`config.mk`:
```
export PLATFORM = asap7
export DESIGN_NAME = cpu_sequencer_flat
export DESIGN_NICKNAME = d
export VERILOG_FILES = /design/src/rtl/cpu_sequencer_if.sv /design/src/rtl/cpu_sequencer.sv /design/src/flat_wrapper.sv
export SDC_FILE = /design/constraint.sdc
export NUM_CORES = 1
export LEC_CHECK = 0
export BUFFER_PORTS_ARGS = -buffer_cell BUFx2_ASAP7_75t_R
export CELL_PAD_IN_SITES_DETAIL_PLACEMENT = 1
export CELL_PAD_IN_SITES_GLOBAL_PLACEMENT = 2
export CORE_MARGIN = 1.5
export CORE_UTILIZATION = 32
export CORNER = BC
export CTS_BUF_LIST = BUFx8_ASAP7_75t_R BUFx16f_ASAP7_75t_R
export CTS_CLUSTER_DIAMETER = 20
export DETAILED_ROUTE_END_ITERATION = 16
export GPL_ROUTABILITY_DRIVEN = 1
export PLACE_DENSITY_LB_ADDON = 0.1
export SLEW_MARGIN = 15
export SYNTH_ARGS = -nofsm -noshare
export SYNTH_HDL_FRONTEND = slang
export SYNTH_SLANG_ARGS = --single-unit
```
`constraint.sdc`:
```
# times in ps, capacitances in fF
create_clock -name clk -period 250 [get_ports clk]
set_input_delay 12.5 -clock clk [delete_from_list [all_inputs] [get_ports clk]]
set_output_delay 12.5 -clock clk [all_outputs]
set_load 2 [all_outputs]
```
`src/rtl/cpu_sequencer_if.sv`:
```
// cpu_sequencer_if
//   Bus between the fetch/decode/execute sequencer and the datapath.
//   master: sequencer side. It drives the ROM address and all decode strobes,
//           and receives the ROM data.
//   slave : datapath/memory side.
//   Signals:
//     rom_addr/rom_q    program ROM address and data
//     reg_addr/reg_we/reg_sel/imm   regfile port
//     alu_op/acc_we     ULA control
//     dram_addr/dram_we data RAM control
//     led_we/seg_we     display latches
//     pc/state/instr_done/illegal  status
interface cpu_sequencer_if;
    logic [7:0]  rom_addr;
    logic [15:0] rom_q;
    logic [3:0]  reg_addr;
    logic        reg_we;
    logic [1:0]  reg_sel;
    logic [7:0]  imm;
    logic [3:0]  alu_op;
    logic        acc_we;
    logic [7:0]  dram_addr;
    logic        dram_we;
    logic        led_we;
    logic        seg_we;
    logic [7:0]  pc;
    logic [2:0]  state;
    logic        instr_done;
    logic        illegal;

    modport master (
        output rom_addr, reg_addr, reg_we, reg_sel, imm, alu_op, acc_we,
               dram_addr, dram_we, led_we, seg_we, pc, state, instr_done, illegal,
        input  rom_q
    );

    modport slave (
        input  rom_addr, reg_addr, reg_we, reg_sel, imm, alu_op, acc_we,
               dram_addr, dram_we, led_we, seg_we, pc, state, instr_done, illegal,
        output rom_q
    );
endinterface

```
`src/rtl/cpu_sequencer.sv`:
```
// cpu_sequencer
//   Multi-cycle fetch/decode/execute controller for the 16-bit processor.
//   It owns the PC and the instruction register, and it decodes IR into the
//   regfile, ULA, data RAM and display strobes. Free-run (run=1) and
//   single-step (a rising edge on step) modes are supported.
//   Instruction format: [15:12] opcode, [11:8] rd, [7:0] imm/address.
// Ports
//   clk   rising-edge clock
//   rst   asynchronous, active-low reset
//   run   1 = free-run, 0 = single-step
//   step  step request level; its rising edge starts one instruction from IDLE
//   bus   cpu_sequencer_if.master (ROM address/data, strobes, status)
// Parameters
//   ROM_LAT   program ROM read latency, 1..4 cycles (length of FETCH)
//   DRAM_LAT  data RAM read latency, 1..4 cycles (length of MEM)
module cpu_sequencer #(
    parameter int unsigned ROM_LAT  = 1,
    parameter int unsigned DRAM_LAT = 1
) (
    input  logic             clk,
    input  logic             rst,
    input  logic             run,
    input  logic             step,
    cpu_sequencer_if.master  bus
);

    typedef enum logic [2:0] {
        S_IDLE   = 3'd0,
        S_FETCH  = 3'd1,
        S_DECODE = 3'd2,
        S_EXEC   = 3'd3,
        S_MEM    = 3'd4,
        S_WB     = 3'd5
    } state_e;

    typedef enum logic [3:0] {
        OP_NOP  = 4'd0,  OP_LI   = 4'd1,  OP_LOAD = 4'd2,  OP_STORE = 4'd3,
        OP_ADD  = 4'd4,  OP_SUB  = 4'd5,  OP_AND  = 4'd6,  OP_OR    = 4'd7,
        OP_XOR  = 4'd8,  OP_NOT  = 4'd9,  OP_LIN  = 4'd10, OP_PRINT = 4'd11,
        OP_SEG  = 4'd12, OP_JMP  = 4'd13, OP_ILL0 = 4'd14, OP_ILL1  = 4'd15
    } opcode_e;

    state_e      state_q, state_n;
    logic [1:0]  cnt_q, cnt_n;
    logic [7:0]  pc_q;
    logic [15:0] ir_q;
    logic        illegal_q;
    logic        step_q;
    logic        step_rise;
    logic        last;
    logic        set_illegal;
    opcode_e     opcode;

    logic        reg_we, acc_we, dram_we, led_we, seg_we;
    logic [1:0]  reg_sel;

    assign opcode    = opcode_e'(ir_q[15:12]);
    assign step_rise = step & ~step_q;

    always_ff @(posedge clk or negedge rst) begin
        if (!rst) begin
            state_q   <= S_IDLE;
            cnt_q     <= '0;
            pc_q      <= '0;
            ir_q      <= '0;
            illegal_q <= 1'b0;
            step_q    <= 1'b0;
        end else begin
            state_q <= state_n;
            cnt_q   <= cnt_n;
            step_q  <= step;
            if (state_q == S_DECODE)
                ir_q <= bus.rom_q;
            if (set_illegal)
                illegal_q <= 1'b1;
            if (last)
                pc_q <= (opcode == OP_JMP) ? ir_q[7:0] : pc_q + 8'd1;
        end
    end

    // Strobes are decoded from the registered state and IR only.
    always_comb begin
        state_n     = state_q;
        cnt_n       = '0;
        last        = 1'b0;
        set_illegal = 1'b0;
        reg_we      = 1'b0;
        reg_sel     = 2'd0;
        acc_we      = 1'b0;
        dram_we     = 1'b0;
        led_we      = 1'b0;
        seg_we      = 1'b0;
        case (state_q)
            S_IDLE: begin
                if (run || step_rise)
                    state_n = S_FETCH;
            end
            S_FETCH: begin
                if (cnt_q == 2'(ROM_LAT - 1))
                    state_n = S_DECODE;
                else
                    cnt_n = cnt_q + 2'd1;
            end
            S_DECODE: state_n = S_EXEC;
            S_EXEC: begin
                last = 1'b1;
                case (opcode)
                    OP_LI:    reg_we = 1'b1;
                    OP_LOAD: begin
                        last    = 1'b0;
                        state_n = S_MEM;
                    end
                    OP_STORE: dram_we = 1'b1;
                    OP_ADD, OP_SUB, OP_AND, OP_OR, OP_XOR, OP_NOT: acc_we = 1'b1;
                    OP_LIN: begin
                        reg_we  = 1'b1;
                        reg_sel = 2'd2;
                    end
                    OP_PRINT: led_we = 1'b1;
                    OP_SEG:   seg_we = 1'b1;
                    OP_ILL0, OP_ILL1: set_illegal = 1'b1;
                    default: ;
                endcase
            end
            S_MEM: begin
                if (cnt_q == 2'(DRAM_LAT - 1))
                    state_n = S_WB;
                else
                    cnt_n = cnt_q + 2'd1;
            end
            S_WB: begin
                reg_we  = 1'b1;
                reg_sel = 2'd1;
                last    = 1'b1;
            end
            default: state_n = S_IDLE;
        endcase
        if (last)
            state_n = run ? S_FETCH : S_IDLE;
    end

    assign bus.rom_addr   = pc_q;
    assign bus.pc         = pc_q;
    assign bus.state      = state_q;
    assign bus.reg_addr   = ir_q[11:8];
    assign bus.imm        = ir_q[7:0];
    assign bus.dram_addr  = ir_q[7:0];
    assign bus.alu_op     = ir_q[15:12];
    assign bus.reg_we     = reg_we;
    assign bus.reg_sel    = reg_sel;
    assign bus.acc_we     = acc_we;
    assign bus.dram_we    = dram_we;
    assign bus.led_we     = led_we;
    assign bus.seg_we     = seg_we;
    assign bus.instr_done = last;
    assign bus.illegal    = illegal_q;

endmodule

```
`src/flat_wrapper.sv`:
```
// flat-port wrapper written by rule: the top's interface ports become plain ports
module cpu_sequencer_flat 
#(
    parameter int unsigned ROM_LAT  = 1,
    parameter int unsigned DRAM_LAT = 1
)
  (clk, rst, run, step, bus_rom_addr, bus_reg_addr, bus_reg_we, bus_reg_sel, bus_imm, bus_alu_op, bus_acc_we, bus_dram_addr, bus_dram_we, bus_led_we, bus_seg_we, bus_pc, bus_state, bus_instr_done, bus_illegal, bus_rom_q);
  cpu_sequencer_if bus_i ();
  input  logic clk;
  input  logic rst;
  input  logic run;
  input  logic step;
  output wire logic [$bits(bus_i.rom_addr)-1:0] bus_rom_addr;
  output wire logic [$bits(bus_i.reg_addr)-1:0] bus_reg_addr;
  output wire logic [$bits(bus_i.reg_we)-1:0] bus_reg_we;
  output wire logic [$bits(bus_i.reg_sel)-1:0] bus_reg_sel;
  output wire logic [$bits(bus_i.imm)-1:0] bus_imm;
  output wire logic [$bits(bus_i.alu_op)-1:0] bus_alu_op;
  output wire logic [$bits(bus_i.acc_we)-1:0] bus_acc_we;
  output wire logic [$bits(bus_i.dram_addr)-1:0] bus_dram_addr;
  output wire logic [$bits(bus_i.dram_we)-1:0] bus_dram_we;
  output wire logic [$bits(bus_i.led_we)-1:0] bus_led_we;
  output wire logic [$bits(bus_i.seg_we)-1:0] bus_seg_we;
  output wire logic [$bits(bus_i.pc)-1:0] bus_pc;
  output wire logic [$bits(bus_i.state)-1:0] bus_state;
  output wire logic [$bits(bus_i.instr_done)-1:0] bus_instr_done;
  output wire logic [$bits(bus_i.illegal)-1:0] bus_illegal;
  input wire logic [$bits(bus_i.rom_q)-1:0] bus_rom_q;
  assign bus_rom_addr = bus_i.rom_addr;
  assign bus_reg_addr = bus_i.reg_addr;
  assign bus_reg_we = bus_i.reg_we;
  assign bus_reg_sel = bus_i.reg_sel;
  assign bus_imm = bus_i.imm;
  assign bus_alu_op = bus_i.alu_op;
  assign bus_acc_we = bus_i.acc_we;
  assign bus_dram_addr = bus_i.dram_addr;
  assign bus_dram_we = bus_i.dram_we;
  assign bus_led_we = bus_i.led_we;
  assign bus_seg_we = bus_i.seg_we;
  assign bus_pc = bus_i.pc;
  assign bus_state = bus_i.state;
  assign bus_instr_done = bus_i.instr_done;
  assign bus_illegal = bus_i.illegal;
  assign bus_i.rom_q = bus_rom_q;
  cpu_sequencer #(.ROM_LAT(ROM_LAT), .DRAM_LAT(DRAM_LAT)) u_core (.clk(clk), .rst(rst), .run(run), .step(step), .bus(bus_i));
endmodule
```
==> impl_metrics.py, run 1 <==
metrics = {
    "global_routing": {
        "grt_max_degree": 32,
        "grt_usage": 0.0553,
        "grt_overflow_total": 0,
        "grt_pass1_wl_mm": 1.05,
        "grt_pass1_vias": 2036,
    },
    "critical_path": {
        "setup.worst_path.start": "u_core.bus.state[0]$_DFFE_PN0P_",
        "regToRegSetupSlack_ps": 44,
        "arrival_ps": 215,
        "criticalPathCategory": "reg -> out",
        "r2r_start": "u_core.bus.state[0]$_DFFE_PN0P_",
        "r2r_end": "u_core.bus.pc[1]$_DFFE_PN0P_",
        "worstPathMaxFanout": 7,
        "ff2ff_path_depth": 6,
        "start_kind": "flip-flop",
        "worstPathRequired_ps": 238,
        "crit_path_end": "bus_reg_sel[1]",
        "setup.worst_path.end_class": "primary output",
    },
    "clock_network": {
        "cts_buffers": 5,
        "htreeDepth": 2,
        "cts.sink_count": 31,
        "root_buffer": "BUFx8",
        "clkSlewWorstSetupHoldPaths_ps": 11,
        "clk_path_buf_depth": 2,
        "clkLatencyLatePin_ps": 35,
        "cts_tree": "built",
    },
    "placement": {
        "dp_hpwl_um": 504,
        "place_congestion": 0.527,
        "numPortBuffers": 71,
    },
    "drt": {
        "drtIter0Drc": 35,
        "vias_per_cell": 5.82,
        "vias": 2108,
        "ant_nets": 0,
        "wl_um": 645,
        "route.detailed.wl_per_inst_um": 1.78,
        "drc": 0,
        "drt-m2-wl_um": 256,
        "m3WireLength_um": 306,
        "dr.pass1.iters": 2,
        "highest_layer": "M5",
        "wl_m4_um": 51,
    },
    "timing": {
        "worst_slew_pin_slew_ps": 102,
        "fmax_ghz": 4.40,
        "fin_crit_sh": 0.909,
        "slew-limit-headroom": 0.682,
        "tns_ps": 0,
        "drv_slew": 0,
        "min_period_ps": 227,
        "clock_skew_ps": 1.45,
        "finalSetupViolCount": 0,
        "hold_viol": 0,
        "rsz0062_at_grt": "no",
    },
    "cells_and_area": {
        "multi_input_area_um2": 10.3,
        "n_antenna_cell": 0,
        "fillers": 552,
        "area_growth_pct": 33.5,
        "seq_area_um2": 11.8,
        "drive_gt1_frac": 0.429,
        "final_nets": 315,
    },
    "yosys": {
        "synth.avg_cell_area_um2": 0.135,
        "synth_flop_cell": "DFFASRHQNx1",
        "ys_ff_latch": 31,
        "netlist.top_cell.by_area": "DFFASRHQNx1",
        "yosysMostFrequentCell": "DFFASRHQNx1",
        "postSynthCellCount": 195,
        "async_reset_ff_frac": 1.00,
        "yosys.area.top_type_share": 0.448,
        "yosysSeqAreaShare": 0.448,
        "yosys_warnings": 1,
        "yosysUniqueCellTypes": 30,
        "synthTopCellsByArea": "DFFASRHQNx1 45%, AO21x1 8.7%, BUFx2 5.8%, NOR2x1 5.7%, INVx1 4.3%",
        "synth_area_um2": 26.2,
        "synth_common_cells": "31 x DFFASRHQNx1, 26 x AO21x1, 26 x INVx1",
    },
    "pwr": {
        "p_per_area_nw_per_um2": 36200,
        "power.total_mw": 1.27,
        "cellLeakagePower_nw": 16.8,
        "max-vdd-ir-drop_v": 0.00562,
    },
    "floorplanning": {
        "dieHeight_um": 12.1,
        "pin_count": 72,
        "dieWidth_um": 12.1,
        "core_area_um2": 80.4,
        "initial_core_util": 0.327,
        "die_area_um2": 145,
        "std_cell_rows": 33,
    },
    "run": {
        "maxCapViolCount": 0,
    },
    "hold_path": {
        "hold_class": "in -> reg",
    },
    "outcome": {
        "run_status": "finished clean",
    },
}
==> registers in the layout (all words and copies together), names as in the netlist <==
name                flops
u_core.cnt_q            2
u_core.ir_q            16
u_core.bus.state        3
u_core.bus.illegal      1
u_core.bus.pc           8
u_core.step_q           1
==> cells in the final DEF, fill, tap and decap left out, types with 4 or more instances in the layout <==
| master | synthesis | final |
|---|---|---|
| AO21x1 | 26 | 26 |
| NOR2x1 | 17 | 17 |
| OR4x1 | 6 | 6 |
| DFFASRHQNx1 | 31 | 31 |
| AND2x2 | 4 | 4 |
| OA21x2 | 9 | 9 |
| AND3x1 | 9 | 9 |
| BUFx2 | 21 | 87 |
| BUFx8 | 0 | 7 |
| AO22x1 | 5 | 5 |
| TIEHIx1 | 1 | 31 |
| INVx1 | 26 | 27 |
==> worst min path at each step <==
stage / from / endpoint / slack, ps / cells past startpoint
2_1_floorplan: rst / u_core.bus.illegal$_DFFE_PN0P_ / -4 / 0
3_3_place_gp: step / u_core.step_q$_DFF_PN0_ / 15 / 1
3_5_place_dp: step / u_core.step_q$_DFF_PN0_ / 15 / 1
4_1_cts: step / u_core.step_q$_DFF_PN0_ / 1 / 3
5_1_grt: step / u_core.step_q$_DFF_PN0_ / 1 / 3
6_report: step / u_core.step_q$_DFF_PN0_ / 1 / 3
==> kinds of logic (layout without fill, tap and decap cells) <==
logic type      after synthesis  in the layout  share of synthesized area
buf+inv                      59            130                      0.157
xor+xnor                      2              2                     0.0122
simple gates                 50             50                      0.176
flops                        31             31                      0.448
compound gates               52             52                      0.206
other cells                   1             31                    0.00167
==> critical path, cell delays in order (launching register included) <==
cell and delay (ps):
DFFASRHQNx1 66, INVx6 15, AND3x1 31, AND2x2 22
AND4x2 26, BUFx2 16
==> final cells by class <==
| class | instances | share of cell area |
|---|---|---|
| inverter | 32 | 0.0495 |
| clock inverter | 1 | 0.00125 |
| tap | 66 | 0.0549 |
| multi-input combinational | 104 | 0.295 |
| sequential | 31 | 0.335 |
| timing repair buffer | 90 | 0.190 |
| clock buffer | 7 | 0.0350 |
| tie | 31 | 0.0387 |
==> per-stage QoR <==
| stage | instances | hold slack (ps) | setup slack [ps] | util | cell area (µm²) |
|---|---|---|---|---|---|
| after floorplan | 225 | -4.40 | 52.1 | - | 27.6 |
| after global placement | 338 | 14.6 | 46.8 | 0.406 | 32.6 |
| after detailed placement | 338 | 15.0 | 46.4 | 0.406 | 32.6 |
| after CTS | 362 | 1.02 | 23.6 | 0.436 | 35.0 |
| after global routing | 362 | 1.10 | 17.9 | 0.436 | 35.0 |
| final | 362 | 1.42 | 22.8 | 0.436 | 35.0 |
==> report_power, final <==
part / total [mW] / switching, mW / internal (mW) / leakage, nW
Combinational: 0.673 / 0.350 / 0.323 / 12.2
Clock: 0.194 / 0.0673 / 0.127 / 1.08
Sequential: 0.400 / 0.109 / 0.292 / 3.52
Total: 1.27 / 0.526 / 0.742 / 16.8
==> routing by layer <==
layer	global-route usage	vias up
M7	0	-
M6	0	0
M5	0.0159	0
M4	0.0251	44
M3	0.109	128
M2	0.119	1136
M1	-	800
==> repair_timing <==
action | 4_1_cts | 5_1_grt
hold buffers | 16 | 0
resized for setup | 0 | 0
hold endpoints to repair | 45 | 0
setup buffers | 0 | 0
(Power assumes the default switching activity.)
==> run 2: changes to the inputs <==
- REMOVE_ABC_BUFFERS: default -> 1
==> run 2 against run 1 <==
Worst hold slack lost 0.31 ps. Maximum frequency rose by 1.4%. Clock power decreased by 6%. Clock skew is 0.53 ps higher. Largest power group unchanged.
==> impl_metrics.py, run 2 (synthesis gave the netlist of run 1 again) <==
metrics = {
    "critical_path": {
        "slowest_stage": "DFFASRHQNx1",
        "criticalPathCategory": "reg -> out",
        "worstPathRequired_ps": 238,
        "arrival_ps": 212,
        "cp.depth": 5,
        "ff2ff_path_depth": 6,
        "max_stage_delay_ps": 67,
        "critPathBufInv": 2,
        "cp_cell_sequence": "INVx6 -> AND3x1 -> AND2x2 -> AND4x2 -> BUFx2",
        "critPathTopFamily": "simple AND/OR/NAND/NOR gates",
        "worstPathMaxFanout": 7,
        "start_kind": "flip-flop",
        "setup.worst_path.end_class": "primary output",
    },
    "drt": {
        "wl_um": 644,
        "vias": 2039,
        "drtIter0Drc": 23,
        "route.detailed.wl_per_inst_um": 1.77,
        "drc": 0,
        "vias_per_cell": 5.60,
        "dr.pass1.iters": 3,
        "ant_nets": 0,
    },
    "floorplanning": {
        "dieWidth_um": 12.1,
        "dieHeight_um": 12.1,
        "pin_count": 72,
        "die_area_um2": 145,
        "initial_core_util": 0.327,
        "std_cell_rows": 33,
        "core_area_um2": 80.4,
    },
    "timing": {
        "min_period_ps": 224,
        "rsz0062_at_grt": "no",
        "clock_skew_ps": 1.98,
        "fmax_ghz": 4.46,
        "tns_ps": 0,
        "fin_crit_sh": 0.896,
        "worst_slew_pin_slew_ps": 101,
        "slew-limit-headroom": 0.683,
        "fin_ws_ps": 26.0,
        "hold_viol": 0,
        "finalSetupViolCount": 0,
        "drv_slew": 0,
    },
    "clock_network": {
        "clk_path_buf_depth": 2,
        "htreeDepth": 2,
        "cts_buffers": 5,
        "cts_tree": "built",
        "cts.sink_count": 31,
        "clkSlewWorstSetupHoldPaths_ps": 11,
        "clkLatencyLatePin_ps": 36,
        "root_buffer": "BUFx8",
        "cts_setup_buffers": 0,
        "post_cts_resized": 0,
    },
    "hold_path": {
        "min_path_cells": 3,
        "hold_class": "in -> reg",
    },
    "cells_and_area": {
        "area_growth_pct": 33.6,
        "fillers": 555,
        "final_cell_mix": "88 x BUFx2, 31 x DFFASRHQNx1, 31 x TIEHIx1",
        "n_antenna_cell": 0,
        "drive_gt1_frac": 0.436,
        "final_nets": 317,
        "largest_reg_flops": 16,
        "regMostFlops": "u_core.ir_q",
        "final_common_cell": "BUFx2",
    },
    "global_routing": {
        "grt_pass1_wl_mm": 1.05,
        "grt_overflow_total": 0,
        "grt_pass1_vias": 2092,
        "grt_usage": 0.0546,
        "grt_max_degree": 32,
    },
    "placement": {
        "dp_hpwl_um": 495,
        "numPortBuffers": 71,
        "dp_slack_ps": 43.4,
        "place_congestion": 0.522,
    },
    "pwr": {
        "cellLeakagePower_nw": 16.8,
        "power.total_mw": 1.26,
        "max-vdd-ir-drop_v": 0.00675,
        "p_per_area_nw_per_um2": 35800,
    },
    "run": {
        "maxCapViolCount": 0,
    },
    "outcome": {
        "run_status": "finished clean",
    },
}
[run 2: per-stage QoR]
step                cells  utilization  instance area (µm²)  hold slack [ps]
floorplan             198            -                 25.2            -4.40
global placement      339        0.406                 32.6             14.5
detailed placement    339        0.406                 32.6             14.6
CTS                   364        0.436                 35.1            0.735
global route          364        0.436                 35.1            0.151
finish                364        0.436                 35.1             1.11
[run 2: where the power goes]
| part | switching (mW) | leakage [nW] | internal (mW) | total [mW] |
|---|---|---|---|---|
| Combinational | 0.348 | 12.3 | 0.324 | 0.672 |
| Clock | 0.0713 | 0.995 | 0.111 | 0.183 |
| Sequential | 0.109 | 3.52 | 0.292 | 0.401 |
| Total | 0.529 | 16.8 | 0.727 | 1.26 |
[run 2: metal layers]
metal	wire length [µm]	GRT usage	up-vias
M5	38	0.0209	0
M4	37	0.0197	46
M7	0	0	-
M6	0	0	0
M2	258	0.116	1096
M1	-	-	804
M3	308	0.109	93
[run 2: tightest hold or removal path, cell delays in order]
cell and delay [ps]:
BUFx2 10, BUFx2 12, AO21x1 14
[run 2: path summary, 6_finish.rpt]
kind                                            startpoint                              end  slack [ps]
max                        u_core.bus.state[0]$_DFFE_PN0P_                   bus_reg_sel[1]          26
min                                           bus_rom_q[1]       u_core.ir_q[1]$_DFFE_PN0P_           1
max reg2reg                    u_core.ir_q[15]$_DFFE_PN0P_     u_core.bus.pc[7]$_DFFE_PN0P_          41
min reg2reg                   u_core.bus.pc[3]$_DFFE_PN0P_     u_core.bus.pc[3]$_DFFE_PN0P_          41
max in group asynchronous                              rst  u_core.bus.state[1]$_DFFE_PN0P_         225
min in group asynchronous                              rst       u_core.ir_q[3]$_DFFE_PN0P_           5
[run 2: final cells by class]
type / count / area, µm² / share of cell area
Clock buffer: 6 / 1.05 / 0.0300
Clock inverter: 2 / 0.131 / 0.00374
Inverter: 32 / 1.74 / 0.0495
Multi-Input combinational cell: 104 / 10.3 / 0.295
Sequential cell: 31 / 11.8 / 0.335
Tap cell: 66 / 1.92 / 0.0549
Tie cell: 31 / 1.36 / 0.0387
Timing Repair Buffer: 92 / 6.77 / 0.193
[run 2: what timing repair did]
action / 4_1_cts / 5_1_grt
hold buffers: 17 / 0
endpoints found under the setup margin: 0 / 0
endpoints found under the hold margin: 45 / 0
